==> src/rtl/crc5_check.sv <==
// crc5_check: serial USB CRC5 checker (x^5+x^2+1, seed 5'b11111).
// Incoming frame bits are delayed through a 5-bit window so that the trailing
// CRC field is never forwarded. The bits leaving the window are data bits: they
// are forwarded on outb and folded into the running CRC. When recving drops,
// the window holds the received CRC, and it is compared with the running CRC.
// Optional feature macro: CRC5_INV_EN. When it is defined, the received CRC is
// compared with the complemented CRC, as it appears on the USB wire.
module crc5_check (
    input  logic clk,
    input  logic rst_L,
    input  logic inb,
    input  logic recving,
    input  logic pause_in,
    output logic outb,
    output logic out_valid,
    output logic sending,
    output logic done,
    output logic crc_ok,
    output logic crc_err,
    output logic len_err
);

    localparam logic [4:0] CRC_SEED = 5'b11111;
    localparam logic [4:0] CRC_POLY = 5'b00101;

    typedef enum logic [1:0] {
        ST_IDLE,
        ST_FILL,
        ST_PASS,
        ST_CHECK
    } state_t;

    state_t     state_q;
    logic [2:0] cnt_q;
    logic [4:0] shift_q;     // delay window, shift_q[0] is the newest bit
    logic [4:0] crc_q;
    logic       outb_q;
    logic       out_valid_q;
    logic       sending_q;
    logic       done_q;
    logic       crc_ok_q;
    logic       crc_err_q;
    logic       len_err_q;

    logic [4:0] shift_d;
    logic [4:0] crc_d;
    logic [4:0] crc_expected;
    logic       short_frame;
    logic       match;

    // Next window and next CRC for an accepted bit, plus the end-of-frame verdict
    always_comb begin
        shift_d = {shift_q[3:0], inb};
        crc_d   = {crc_q[3:0], 1'b0} ^ ((crc_q[4] ^ shift_q[4]) ? CRC_POLY : 5'b00000);
`ifdef CRC5_INV_EN
        crc_expected = ~crc_q;
`else
        crc_expected = crc_q;
`endif
        short_frame = (cnt_q < 3'd5);
        match       = !short_frame && (shift_q == crc_expected);
    end

    // Frame FSM; every output is registered and is computed one cycle ahead
    always_ff @(posedge clk) begin
        if (!rst_L) begin
            state_q     <= ST_IDLE;
            cnt_q       <= 3'd0;
            shift_q     <= 5'b00000;
            crc_q       <= CRC_SEED;
            outb_q      <= 1'b0;
            out_valid_q <= 1'b0;
            sending_q   <= 1'b0;
            done_q      <= 1'b0;
            crc_ok_q    <= 1'b0;
            crc_err_q   <= 1'b0;
            len_err_q   <= 1'b0;
        end else begin
            // Strobes and verdict flags are single-cycle unless set below
            outb_q      <= 1'b0;
            out_valid_q <= 1'b0;
            done_q      <= 1'b0;
            crc_ok_q    <= 1'b0;
            crc_err_q   <= 1'b0;
            len_err_q   <= 1'b0;
            case (state_q)
                ST_IDLE: begin
                    crc_q     <= CRC_SEED;
                    cnt_q     <= 3'd0;
                    shift_q   <= 5'b00000;
                    sending_q <= recving;
                    if (recving) begin
                        state_q <= ST_FILL;
                        if (!pause_in) begin
                            shift_q <= {4'b0000, inb};
                            cnt_q   <= 3'd1;
                        end
                    end
                end
                ST_FILL, ST_PASS: begin
                    if (!recving) begin
                        // The bit present in this cycle is ignored.
                        state_q   <= ST_CHECK;
                        sending_q <= 1'b0;
                        done_q    <= 1'b1;
                        crc_ok_q  <= match;
                        crc_err_q <= !match;
                        len_err_q <= short_frame;
                    end else if (!pause_in) begin
                        shift_q <= shift_d;
                        if (state_q == ST_FILL) begin
                            cnt_q <= cnt_q + 3'd1;
                            if (cnt_q == 3'd4) begin
                                state_q <= ST_PASS;
                            end
                        end else begin
                            // The bit leaving the window is a data bit.
                            outb_q      <= shift_q[4];
                            out_valid_q <= 1'b1;
                            crc_q       <= crc_d;
                        end
                    end
                end
                ST_CHECK: begin
                    crc_q     <= CRC_SEED;
                    cnt_q     <= 3'd0;
                    shift_q   <= 5'b00000;
                    sending_q <= recving;
                    if (recving) begin
                        // A back-to-back frame starts in this cycle.
                        state_q <= ST_FILL;
                        if (!pause_in) begin
                            shift_q <= {4'b0000, inb};
                            cnt_q   <= 3'd1;
                        end
                    end else begin
                        state_q <= ST_IDLE;
                    end
                end
                default: begin
                    state_q   <= ST_IDLE;
                    sending_q <= 1'b0;
                end
            endcase
        end
    end

    assign outb      = outb_q;
    assign out_valid = out_valid_q;
    assign sending   = sending_q;
    assign done      = done_q;
    assign crc_ok    = crc_ok_q;
    assign crc_err   = crc_err_q;
    assign len_err   = len_err_q;

endmodule

==> config.mk <==
export PLATFORM = ihp-sg13g2
export DESIGN_NAME = crc5_check
export DESIGN_NICKNAME = d
export VERILOG_FILES = /design/src/rtl/crc5_check.sv
export SDC_FILE = /design/constraint.sdc
export NUM_CORES = 1
export LEC_CHECK = 0
export ABC_AREA = 1
export BUFFER_PORTS_ARGS = -buffer_cell sg13g2_buf_2
export CORE_UTILIZATION = 30
export CTS_CLUSTER_SIZE = 7
export DETAILED_ROUTE_END_ITERATION = 16
export PLACE_DENSITY = 0.48
export SLEW_MARGIN = 20
export SYNTH_ARGS = -nofsm -noshare
export SYNTH_HDL_FRONTEND = slang
export SYNTH_SLANG_ARGS = --single-unit
==> constraint.sdc <==
create_clock -name clk -period 1 [get_ports clk]
set_input_delay 0.2 -clock clk [delete_from_list [all_inputs] [get_ports clk]]
set_output_delay 0.2 -clock clk [all_outputs]
set_load 0.01 [all_outputs]
==> results of run 1 <==
## per-layer routing
layer / GRT usage, % / vias to the layer above
Metal1: - / 472
Metal2: 7.98 / 319
Metal3: 5.77 / 2
Metal4: 0 / 0
Metal5: 0 / -
## layout by cell type (no fill, tap or decap)
master	synthesis	final
nand2_2	1	1
tiehi	1	22
dfrbpq_1	22	20
a21oi_1	10	10
and2_1	2	2
o21ai_1	7	7
xnor2_1	5	5
nand2_1	18	18
nor3_2	1	1
a22oi_1	1	1
nor2_2	6	6
nor3_1	4	4
xor2_1	3	3
nand3_1	2	2
inv_2	4	5
buf_4	0	5
nor2_1	15	15
buf_1	0	8
nor2b_1	1	1
buf_2	0	11
nand4_1	1	1
inv_1	13	14
a21oi_2	1	1
nand2b_1	2	2
inv_4	3	3
dfrbpq_2	0	2
## through the flow
stage	setup WS (ns)	TNS, ns	utilization (%)	instances
after floorplan	0.135	0	-	144
after global placement	0.0484	0	37.3	162
after detailed placement	0.0455	0	37.3	162
after CTS	0.0651	0	38.7	169
after global routing	-0.00536	-0.00536	38.9	170
final	0.101	0	38.9	170
## cell type report
type | count | area (µm²)
Clock inverter | 2 | 10.9
Tie cell | 22 | 160
Sequential cell | 22 | 1080
Multi-Input combinational cell | 80 | 738
Clock buffer | 5 | 72.6
Timing Repair Buffer | 19 | 158
Fill cell | 390 | 3710
Inverter | 20 | 134
## worst min-delay path: cells and delay by family
kind | cells | cell delay, ns
buffers and inverters | 2 | 0.10
and+or+nand+nor | 1 | 0.04
## registers in the layout, indices dropped and copies added, names as in the netlist
| register | count |
|---|---|
| state_q | 2 |
| shift_q | 5 |
| len_err | 1 |
| out_valid | 1 |
| crc_expected | 5 |
| crc_err | 1 |
| outb | 1 |
| done | 1 |
| cnt_q | 3 |
| sending | 1 |
| crc_ok | 1 |
## cells by family after synthesis
logic type,Yosys count
AOI/OAI and AO/OA,19
and+or+nand+nor,53
xor gates and xnor gates,8
other,1
DFF,22
buffers and inverters,20
## timing repair
item / CTS / global route
hold buffers: 0 / 0
gates resized for setup: 0 / 3
setup endpoints to repair: 0 / 5
setup buffers: 0 / 1
## worst max path at each step
stage                             from                            to  slack, ns  cells past startpoint
6_report       state_q[1]$_SDFFE_PN0P_  crc_expected[1]$_SDFFE_PN1P_       0.10                      7
5_1_grt        state_q[1]$_SDFFE_PN0P_  crc_expected[1]$_SDFFE_PN1P_     -0.005                      7
4_1_cts        state_q[1]$_SDFFE_PN0P_  crc_expected[1]$_SDFFE_PN1P_       0.07                      7
3_5_place_dp                   recving         cnt_q[2]$_SDFFE_PN0P_       0.05                      9
3_3_place_gp                   recving       state_q[0]$_SDFFE_PN0P_       0.05                      9
2_1_floorplan  state_q[0]$_SDFFE_PN0P_             crc_ok$_SDFF_PP0_       0.14                      7
## where the power goes
part | internal, W | total, W | switching [W]
Combinational | 0.0000686 | 0.000183 | 0.000115
Clock | 0.000190 | 0.000388 | 0.000198
Sequential | 0.00121 | 0.00123 | 0.0000188
Total | 0.00147 | 0.00180 | 0.000331
==> run_results.csv, run 1 <==
group,metric,value,unit
detailed_routing,routed_wl,2860,µm
placement,hpwl,2230,µm
synth,synth_compound_area_share,9.18,%
setup_path,critical_path_buf_inv_count,3,
cts,cts_tree,"built",
setup_path,rr_startpoint,"state_q[1]$_SDFFE_PN0P_",
synth,ys_seq_area_share,55.1,%
global_route,grt_start_max_net_pins,9,
pwr,ir_worst_vdd,5.32,mV
detailed_routing,drt-initial-drc-count,35,
die,std_cell_rows,20,
detailed_routing,first_pass_iters,4,
synth,netlist.top_cell.by_area,"dfrbpq_1",
synth,yosysTopAreaCellShare,55.1,%
detailed_routing,via_per_inst,4.66,
synth,synth-seq-cells,22,
setup_path,cpMaxStageDelayCell,"dfrbpq_2",
synth,yosys_warnings,1,
cts,clk_pin_slew_worst_paths,0.05,ns
placement,place_area,2260,µm²
setup_path,r2r_cells,7,
sta,slew_viol_final,0,
setup_path,max_stage_delay,0.20,ns
synth,synth_ff_type,"dfrbpq_1",
detailed_routing,wl_metal3,1370,µm
sta,tightest_slew,0.181,ns
global_route,grt_pass1_wl,5000,µm
detailed_routing,routed-wl-metal4,4,µm
placement,port_buffers,11,
die,initial_utilization,32.3,%
die,die_w,116,µm
finish,diodes,0,
finish,finalNetCount,175,
synth,synth_area_leaders,"dfrbpq_1 55%, nand2_1 6.7%, nor2_1 5.6%, a21oi_1 4.6%, xnor2_1 3.7%",
hold_path,min_path_type,"in2reg",
setup_path,cp_max_fo,5,
sta,hold_viol_final,0,
cts,clockBufferDepth,2,
setup_path,cp_cell_sequence,"inv_1 -> nor2_2 -> inv_2 -> o21ai_1 -> inv_2 -> o21ai_1 -> nand2_1",
cts,clock_sinks,22,
cts,cts_buffers,5,
global_route,grt_pass1_vias,859,
sta,clock-skew-final,0.00761,ns
detailed_routing,drc,0,
setup_path,r2r_slack,0.10,ns
die,core_area,6060,µm²
detailed_routing,wl_metal2,1480,µm
detailed_routing,wl_per_cell,16.8,µm
synth,synth_common_cells,"22 x dfrbpq_1, 18 x nand2_1, 15 x nor2_1",
pwr,p_per_area,766,nW/µm²
setup_path,worst_ep_arrival_time,0.98,ns
sta,hold_slack,0.181,ns
synth,synth.distinct_cells,22,
cts,htreeDepth,2,
sta,period_minus_slack,0.899,ns
global_route,antenna_found_initial,0,
hold_path,holdPathStages,3,
sta,drv_fanout,0,
placement,gp_congestion,0.469,
synth,synthCells,123,
setup_path,worstSetupPathType,"reg2reg",
die,die-height,116,µm
run,maxCapViolCount,0,
synth,muxShareOfSynthArea,0,%
setup_path,rr_endpoint,"crc_expected[1]$_SDFFE_PN1P_",
die,ios,12,
setup_path,required,1.08,ns
setup_path,crit_family,"compound AO/OA/AOI/OAI gates",
sta,max_slew_margin,92.8,%
synth,synthSimpleGateAreaFrac,22.6,%
setup_path,startpoint_type,"register",
cts,root_buffer,"buf_4",
pwr,p_leak,239,nW
finish,drive_gt1_share,20.6,%
hold_path,worstHoldStart,"recving",
finish,final_area,2360,µm²
synth,syn_area_per_cell,15.9,µm²
hold_path,hold_end,"sending$_SDFFE_PN0P_",
detailed_routing,vias,793,
die,die_area,13400,µm²
global_route,grt_usage,3.37,%
sta,setup_viol,0,
synth,netlist_area,1960,µm²
synth,synth_comb_area_leader,"simple AND/OR/NAND/NOR gates",
die,nWellTaps,0,
pwr,power,0.00180,W
detailed_routing,final_antenna_net_count,0,
sta,fin_crit_sh,89.9,%
setup_path,endpoint_kind,"register",
synth,yosys.area_share.xor_xnor,5.94,%
sta,max_freq,1.11,GHz
global_route,overflow,0,
cts,worstSkewPairLatency,0.19,ns
synth,yosysMostFrequentCell,"dfrbpq_1",
outcome,outcome,"finished clean",
detailed_routing,highest_layer,"Metal4",
finish,areaGrowthSynthToFinish,20.4,%
Note: power is estimated with default switching activity, not from simulation.
==> inputs of run 2 (changes only) <==
--- a/config.mk
+++ b/config.mk
@@ -10,7 +10,7 @@
 export CORE_UTILIZATION = 30
 export CTS_CLUSTER_SIZE = 7
 export DETAILED_ROUTE_END_ITERATION = 16
-export PLACE_DENSITY = 0.48
+export PLACE_DENSITY_LB_ADDON = 0.12
 export SLEW_MARGIN = 20
 export SYNTH_ARGS = -nofsm -noshare
 export SYNTH_HDL_FRONTEND = slang
==> run_results.csv, run 2 (same netlist as run 1, synthesis figures left out) <==
group,metric,value,unit
cts,cts_tree,"built",
detailed_routing,drt-initial-drc-count,15,
sta,max_slew_margin,92.5,%
cts,postCtsHoldBufs,0,
global_route,grt_usage,3.33,%
die,ios,12,
cts,htreeDepth,2,
setup_path,r2r_slack,0.08,ns
setup_path,worstSetupPathType,"reg2reg",
finish,final_area,2360,µm²
sta,tightest_slew,0.187,ns
setup_path,cp_cell_sequence,"inv_2 -> nor2_2 -> inv_2 -> o21ai_1 -> inv_2 -> o21ai_1 -> nand2_1",
detailed_routing,first_pass_iters,4,
outcome,outcome,"finished clean",
global_route,grt_pass1_wl,4950,µm
cts,cts_buffers,5,
pwr,p_per_area,766,nW/µm²
global_route,grt_start_max_net_pins,9,
detailed_routing,via_per_inst,4.81,
die,die_w,116,µm
setup_path,cpMaxStageDelayCell,"dfrbpq_2",
cts,clock_sinks,22,
finish,diodes,0,
hold_path,min_path_type,"in2reg",
cts,worstSkewPairLatency,0.19,ns
detailed_routing,routed_wl,2910,µm
finish,drive_gt1_share,21.2,%
die,std_cell_rows,20,
global_route,overflow,0,
sta,max_freq,1.09,GHz
finish,final_cell_mix,"22 x tiehi, 20 x dfrbpq_1, 18 x nand2_1",
setup_path,required,1.07,ns
setup_path,startpoint_type,"register",
global_route,antenna_found_initial,0,
cts,clk_pin_slew_worst_paths,0.05,ns
die,die-height,116,µm
sta,fin_setup_tns,0,ns
sta,fin_crit_sh,91.5,%
finish,areaGrowthSynthToFinish,20.5,%
detailed_routing,vias,817,
finish,finalNetCount,175,
cts,clockBufferDepth,2,
setup_path,endpoint_kind,"register",
pwr,ir_worst_vdd,5.08,mV
run,maxCapViolCount,0,
detailed_routing,wl_per_cell,17.1,µm
setup_path,max_stage_delay,0.21,ns
placement,place_area,2250,µm²
die,die_area,13400,µm²
sta,slew_viol_final,0,
sta,setup_viol,0,
placement,gp_congestion,0.460,
cts,root_buffer,"buf_4",
setup_path,worst_ep_arrival_time,0.99,ns
setup_path,cp_max_fo,5,
sta,hold_viol_final,0,
sta,clock-skew-final,0.00711,ns
finish,mostFrequentLayoutCell,"tiehi",
sta,period_minus_slack,0.915,ns
setup_path,path_common_cell,"inv_2",
die,nWellTaps,0,
die,initial_utilization,32.3,%
sta,drv_fanout,0,
sta,grt_setup_unrepaired,"no",
pwr,p_leak,237,nW
global_route,grt_pass1_vias,868,
placement,hpwl,2310,µm
detailed_routing,drc,0,
detailed_routing,final_antenna_net_count,0,
placement,port_buffers,11,
die,core_area,6060,µm²
run 2: changes by cell type in the layout (fill, tap and decap cells not counted):
cell	change
inv_1	-1
inv_2	+1
run 2: what timing repair did:
action,4_1_cts,5_1_grt
resized for setup,0,4
endpoints found under the setup margin,0,8
setup buffers,0,2
run 2: layer usage:
metal,track usage (%),wire length [µm],vias to the layer above
Metal5,0,0,-
Metal4,0,9,0
Metal3,5.40,1270,4
Metal2,8.30,1630,342
Metal1,-,-,471
run 2: worst paths after layout:
check,cells after the start,to,start
worst max-delay path,7,crc_expected[0]$_SDFFE_PN1P_,state_q[1]$_SDFFE_PN0P_
worst min-delay path,3,sending$_SDFFE_PN0P_,recving
worst max register to register,7,crc_expected[0]$_SDFFE_PN1P_,state_q[1]$_SDFFE_PN0P_
worst min register to register,2,cnt_q[1]$_SDFFE_PN0P_,cnt_q[1]$_SDFFE_PN0P_
run 2: cell type report:
type                    count  area (µm²)
tie cells                  22         160
flip-flops and latches     22        1080
inverters                  20         136
clock inverters             2        10.9
clock buffers               5        72.6
repair buffers             19         158
multi-input cells          80         738
fillers                   398        3700
run 2: stage by stage:
stage          setup slack, ns  total power, W  cells  util [%]  hold slack [ns]
2_1_floorplan            0.135         0.00136    144         -            0.262
3_3_place_gp            0.0469         0.00143    161      37.2            0.293
3_5_place_dp            0.0286         0.00143    161      37.2            0.300
4_1_cts                 0.0307         0.00182    168      38.5            0.179
5_1_grt                0.00295         0.00189    170      38.9            0.177
6_report                0.0848         0.00181    170      38.9            0.186
run 2: power by group:
| group | total (W) | internal [W] | switching, W |
|---|---|---|---|
| clock network | 0.000389 | 0.000190 | 0.000199 |
| registers | 0.00123 | 0.00121 | 0.0000189 |
| logic | 0.000184 | 0.0000674 | 0.000116 |
| total | 0.00181 | 0.00147 | 0.000334 |
run 2: critical path: cells and delay by family, from the launching register on:
family / cells / cell delay, ns
AND/OR/NAND/NOR: 2 / 0.14
AO/OA/AOI/OAI: 2 / 0.26
flip-flops: 1 / 0.21
buffers and inverters: 3 / 0.18
==> inputs of run 3 (changes only) <==
--- a/config.mk
+++ b/config.mk
@@ -7,7 +7,7 @@
 export LEC_CHECK = 0
 export ABC_AREA = 1
 export BUFFER_PORTS_ARGS = -buffer_cell sg13g2_buf_2
-export CORE_UTILIZATION = 30
+export CORE_UTILIZATION = 39
 export CTS_CLUSTER_SIZE = 7
 export DETAILED_ROUTE_END_ITERATION = 16
 export PLACE_DENSITY_LB_ADDON = 0.12
==> run_results.csv, run 3 (same netlist as run 1, synthesis figures left out) <==
group,metric,value,unit
sta,grt_setup_unrepaired,"no",
finish,drive_gt1_share,20.8,%
global_route,grt_pass1_vias,836,
detailed_routing,vias,812,
cts,cts_buffers,5,
sta,period_minus_slack,0.918,ns
setup_path,r2r_slack,0.08,ns
die,die_w,106,µm
pwr,combPwrFrac,10.1,%
die,nWellTaps,0,
pwr,ir_worst_vdd,6.43,mV
detailed_routing,routed_wl,2820,µm
setup_path,worst_ep_arrival_time,0.99,ns
global_route,grt_start_max_net_pins,9,
die,initial_utilization,41.0,%
cts,cts_tree,"built",
finish,fin_cells,168,
sta,fin_setup_tns,0,ns
die,core_area,4770,µm²
pwr,clkPwrFrac,21.3,%
setup_path,crit_path_end,"crc_expected[0]$_SDFFE_PN1P_",
die,die_area,11200,µm²
cts,root_buffer,"buf_4",
sta,setup_viol,0,
pwr,p_sw_share,18.1,%
pwr,seq_power_share,68.6,%
detailed_routing,first_pass_iters,4,
finish,final_cell_mix,"22 x tiehi, 20 x dfrbpq_1, 18 x nand2_1",
setup_path,worstSetupPathType,"reg2reg",
finish,finalNetCount,173,
finish,areaGrowthSynthToFinish,19.7,%
finish,diodes,0,
placement,hpwl,2160,µm
setup_path,cp_max_fo,5,
global_route,use_metal3,6.69,%
hold_path,min_path_type,"in2reg",
sta,tightest_slew,0.178,ns
detailed_routing,drt-initial-drc-count,66,
global_route,metal4_usage,0,%
pwr,p_per_area,768,nW/µm²
placement,place_area,2240,µm²
setup_path,required,1.07,ns
setup_path,startpoint_type,"register",
cts,htreeDepth,2,
cts,worstSkewPairLatency,0.19,ns
placement,place_inst,160,
placement,port_buffers,11,
cts,clock_sinks,22,
die,std_cell_rows,18,
sta,fin_crit_sh,91.8,%
detailed_routing,wl_per_cell,16.8,µm
detailed_routing,final_antenna_net_count,0,
sta,max_slew_margin,92.9,%
sta,worst_slack,0.0823,ns
die,die-height,106,µm
global_route,overflow,0,
finish,final_area,2340,µm²
setup_path,rr_startpoint,"state_q[1]$_SDFFE_PN0P_",
run,maxCapViolCount,0,
global_route,grt_usage,4.07,%
setup_path,cp-startpoint,"state_q[1]$_SDFFE_PN0P_",
pwr,power,0.00180,W
global_route,busiest_layer,"Metal2",
cts,clockBufferDepth,2,
pwr,internal-power,0.00147,W
setup_path,endpoint_kind,"register",
placement,gp_congestion,0.454,
sta,slew_viol_final,0,
die,ios,12,
sta,max_freq,1.09,GHz
setup_path,rr_endpoint,"crc_expected[0]$_SDFFE_PN1P_",
sta,drv_fanout,0,
sta,clock-skew-final,0.00546,ns
pwr,p_sw,0.000326,W
setup_path,r2r_cells,7,
pwr,p_leak,156,nW
global_route,grt_pass1_wl,4820,µm
outcome,outcome,"finished clean",
cts,clk_pin_slew_worst_paths,0.04,ns
sta,hold_viol_final,0,
global_route,use_metal2,9.99,%
detailed_routing,via_per_inst,4.83,
placement,place_ws,0.0340,ns
finish,mostFrequentLayoutCell,"tiehi",
detailed_routing,drc,0,
global_route,antenna_found_initial,0,
## run 3: power by group through the flow
stage | Sequential [W] | Combinational, W | Clock, W
3_5_place_dp | 0.00124 | 0.000178 | 0
5_1_grt | 0.00124 | 0.000208 | 0.000432
3_3_place_gp | 0.00124 | 0.000177 | 0
2_1_floorplan | 0.00124 | 0.000120 | 0
6_report | 0.00123 | 0.000182 | 0.000382
4_1_cts | 0.00123 | 0.000179 | 0.000396
## run 3: cell type report
cell class / count / area, µm²
clock buffers: 5 / 72.6
clock inverters: 2 / 10.9
tie cells: 22 / 160
repair buffers: 17 / 143
multi-input cells: 80 / 738
fillers: 307 / 2430
inverters: 20 / 134
flip-flops and latches: 22 / 1080
## run 3: timing repair
action	4_1_cts	5_1_grt
endpoints found under the setup margin	0	6
setup buffers	0	1
gates resized for setup	0	3
hold buffers	0	0
## run 3: worst min path at each step
stage / from / endpoint / slack (ns) / cells after the start
floorplan: recving / done$_SDFF_PN0_ / 0.26 / 1
global placement: cnt_q[1]$_SDFFE_PN0P_ / cnt_q[1]$_SDFFE_PN0P_ / 0.29 / 2
detailed placement: cnt_q[1]$_SDFFE_PN0P_ / cnt_q[1]$_SDFFE_PN0P_ / 0.30 / 2
CTS: recving / sending$_SDFFE_PN0P_ / 0.18 / 3
global route: recving / sending$_SDFFE_PN0P_ / 0.18 / 3
finish: recving / sending$_SDFFE_PN0P_ / 0.19 / 3
## run 3: per-stage QoR
stage / util (%) / hold slack, ns
global placement: 47.1 / 0.295
CTS: 48.8 / 0.182
global route: 49.1 / 0.178
detailed placement: 47.1 / 0.299
finish: 49.1 / 0.185
floorplan: - / 0.262
## run 3: critical path, cell delays in order (launching register included)
cell and delay [ns]:
dfrbpq_2 0.20, inv_1 0.06, nor2_2 0.09, inv_2 0.06, o21ai_1 0.14, inv_2 0.08
o21ai_1 0.10, nand2_1 0.06
## run 3: layer usage
metal   share of wire (%)  wire length (µm)
Metal2                 55              1540
Metal3                 44              1240
Metal5                  0                 0
Metal4               0.96                27
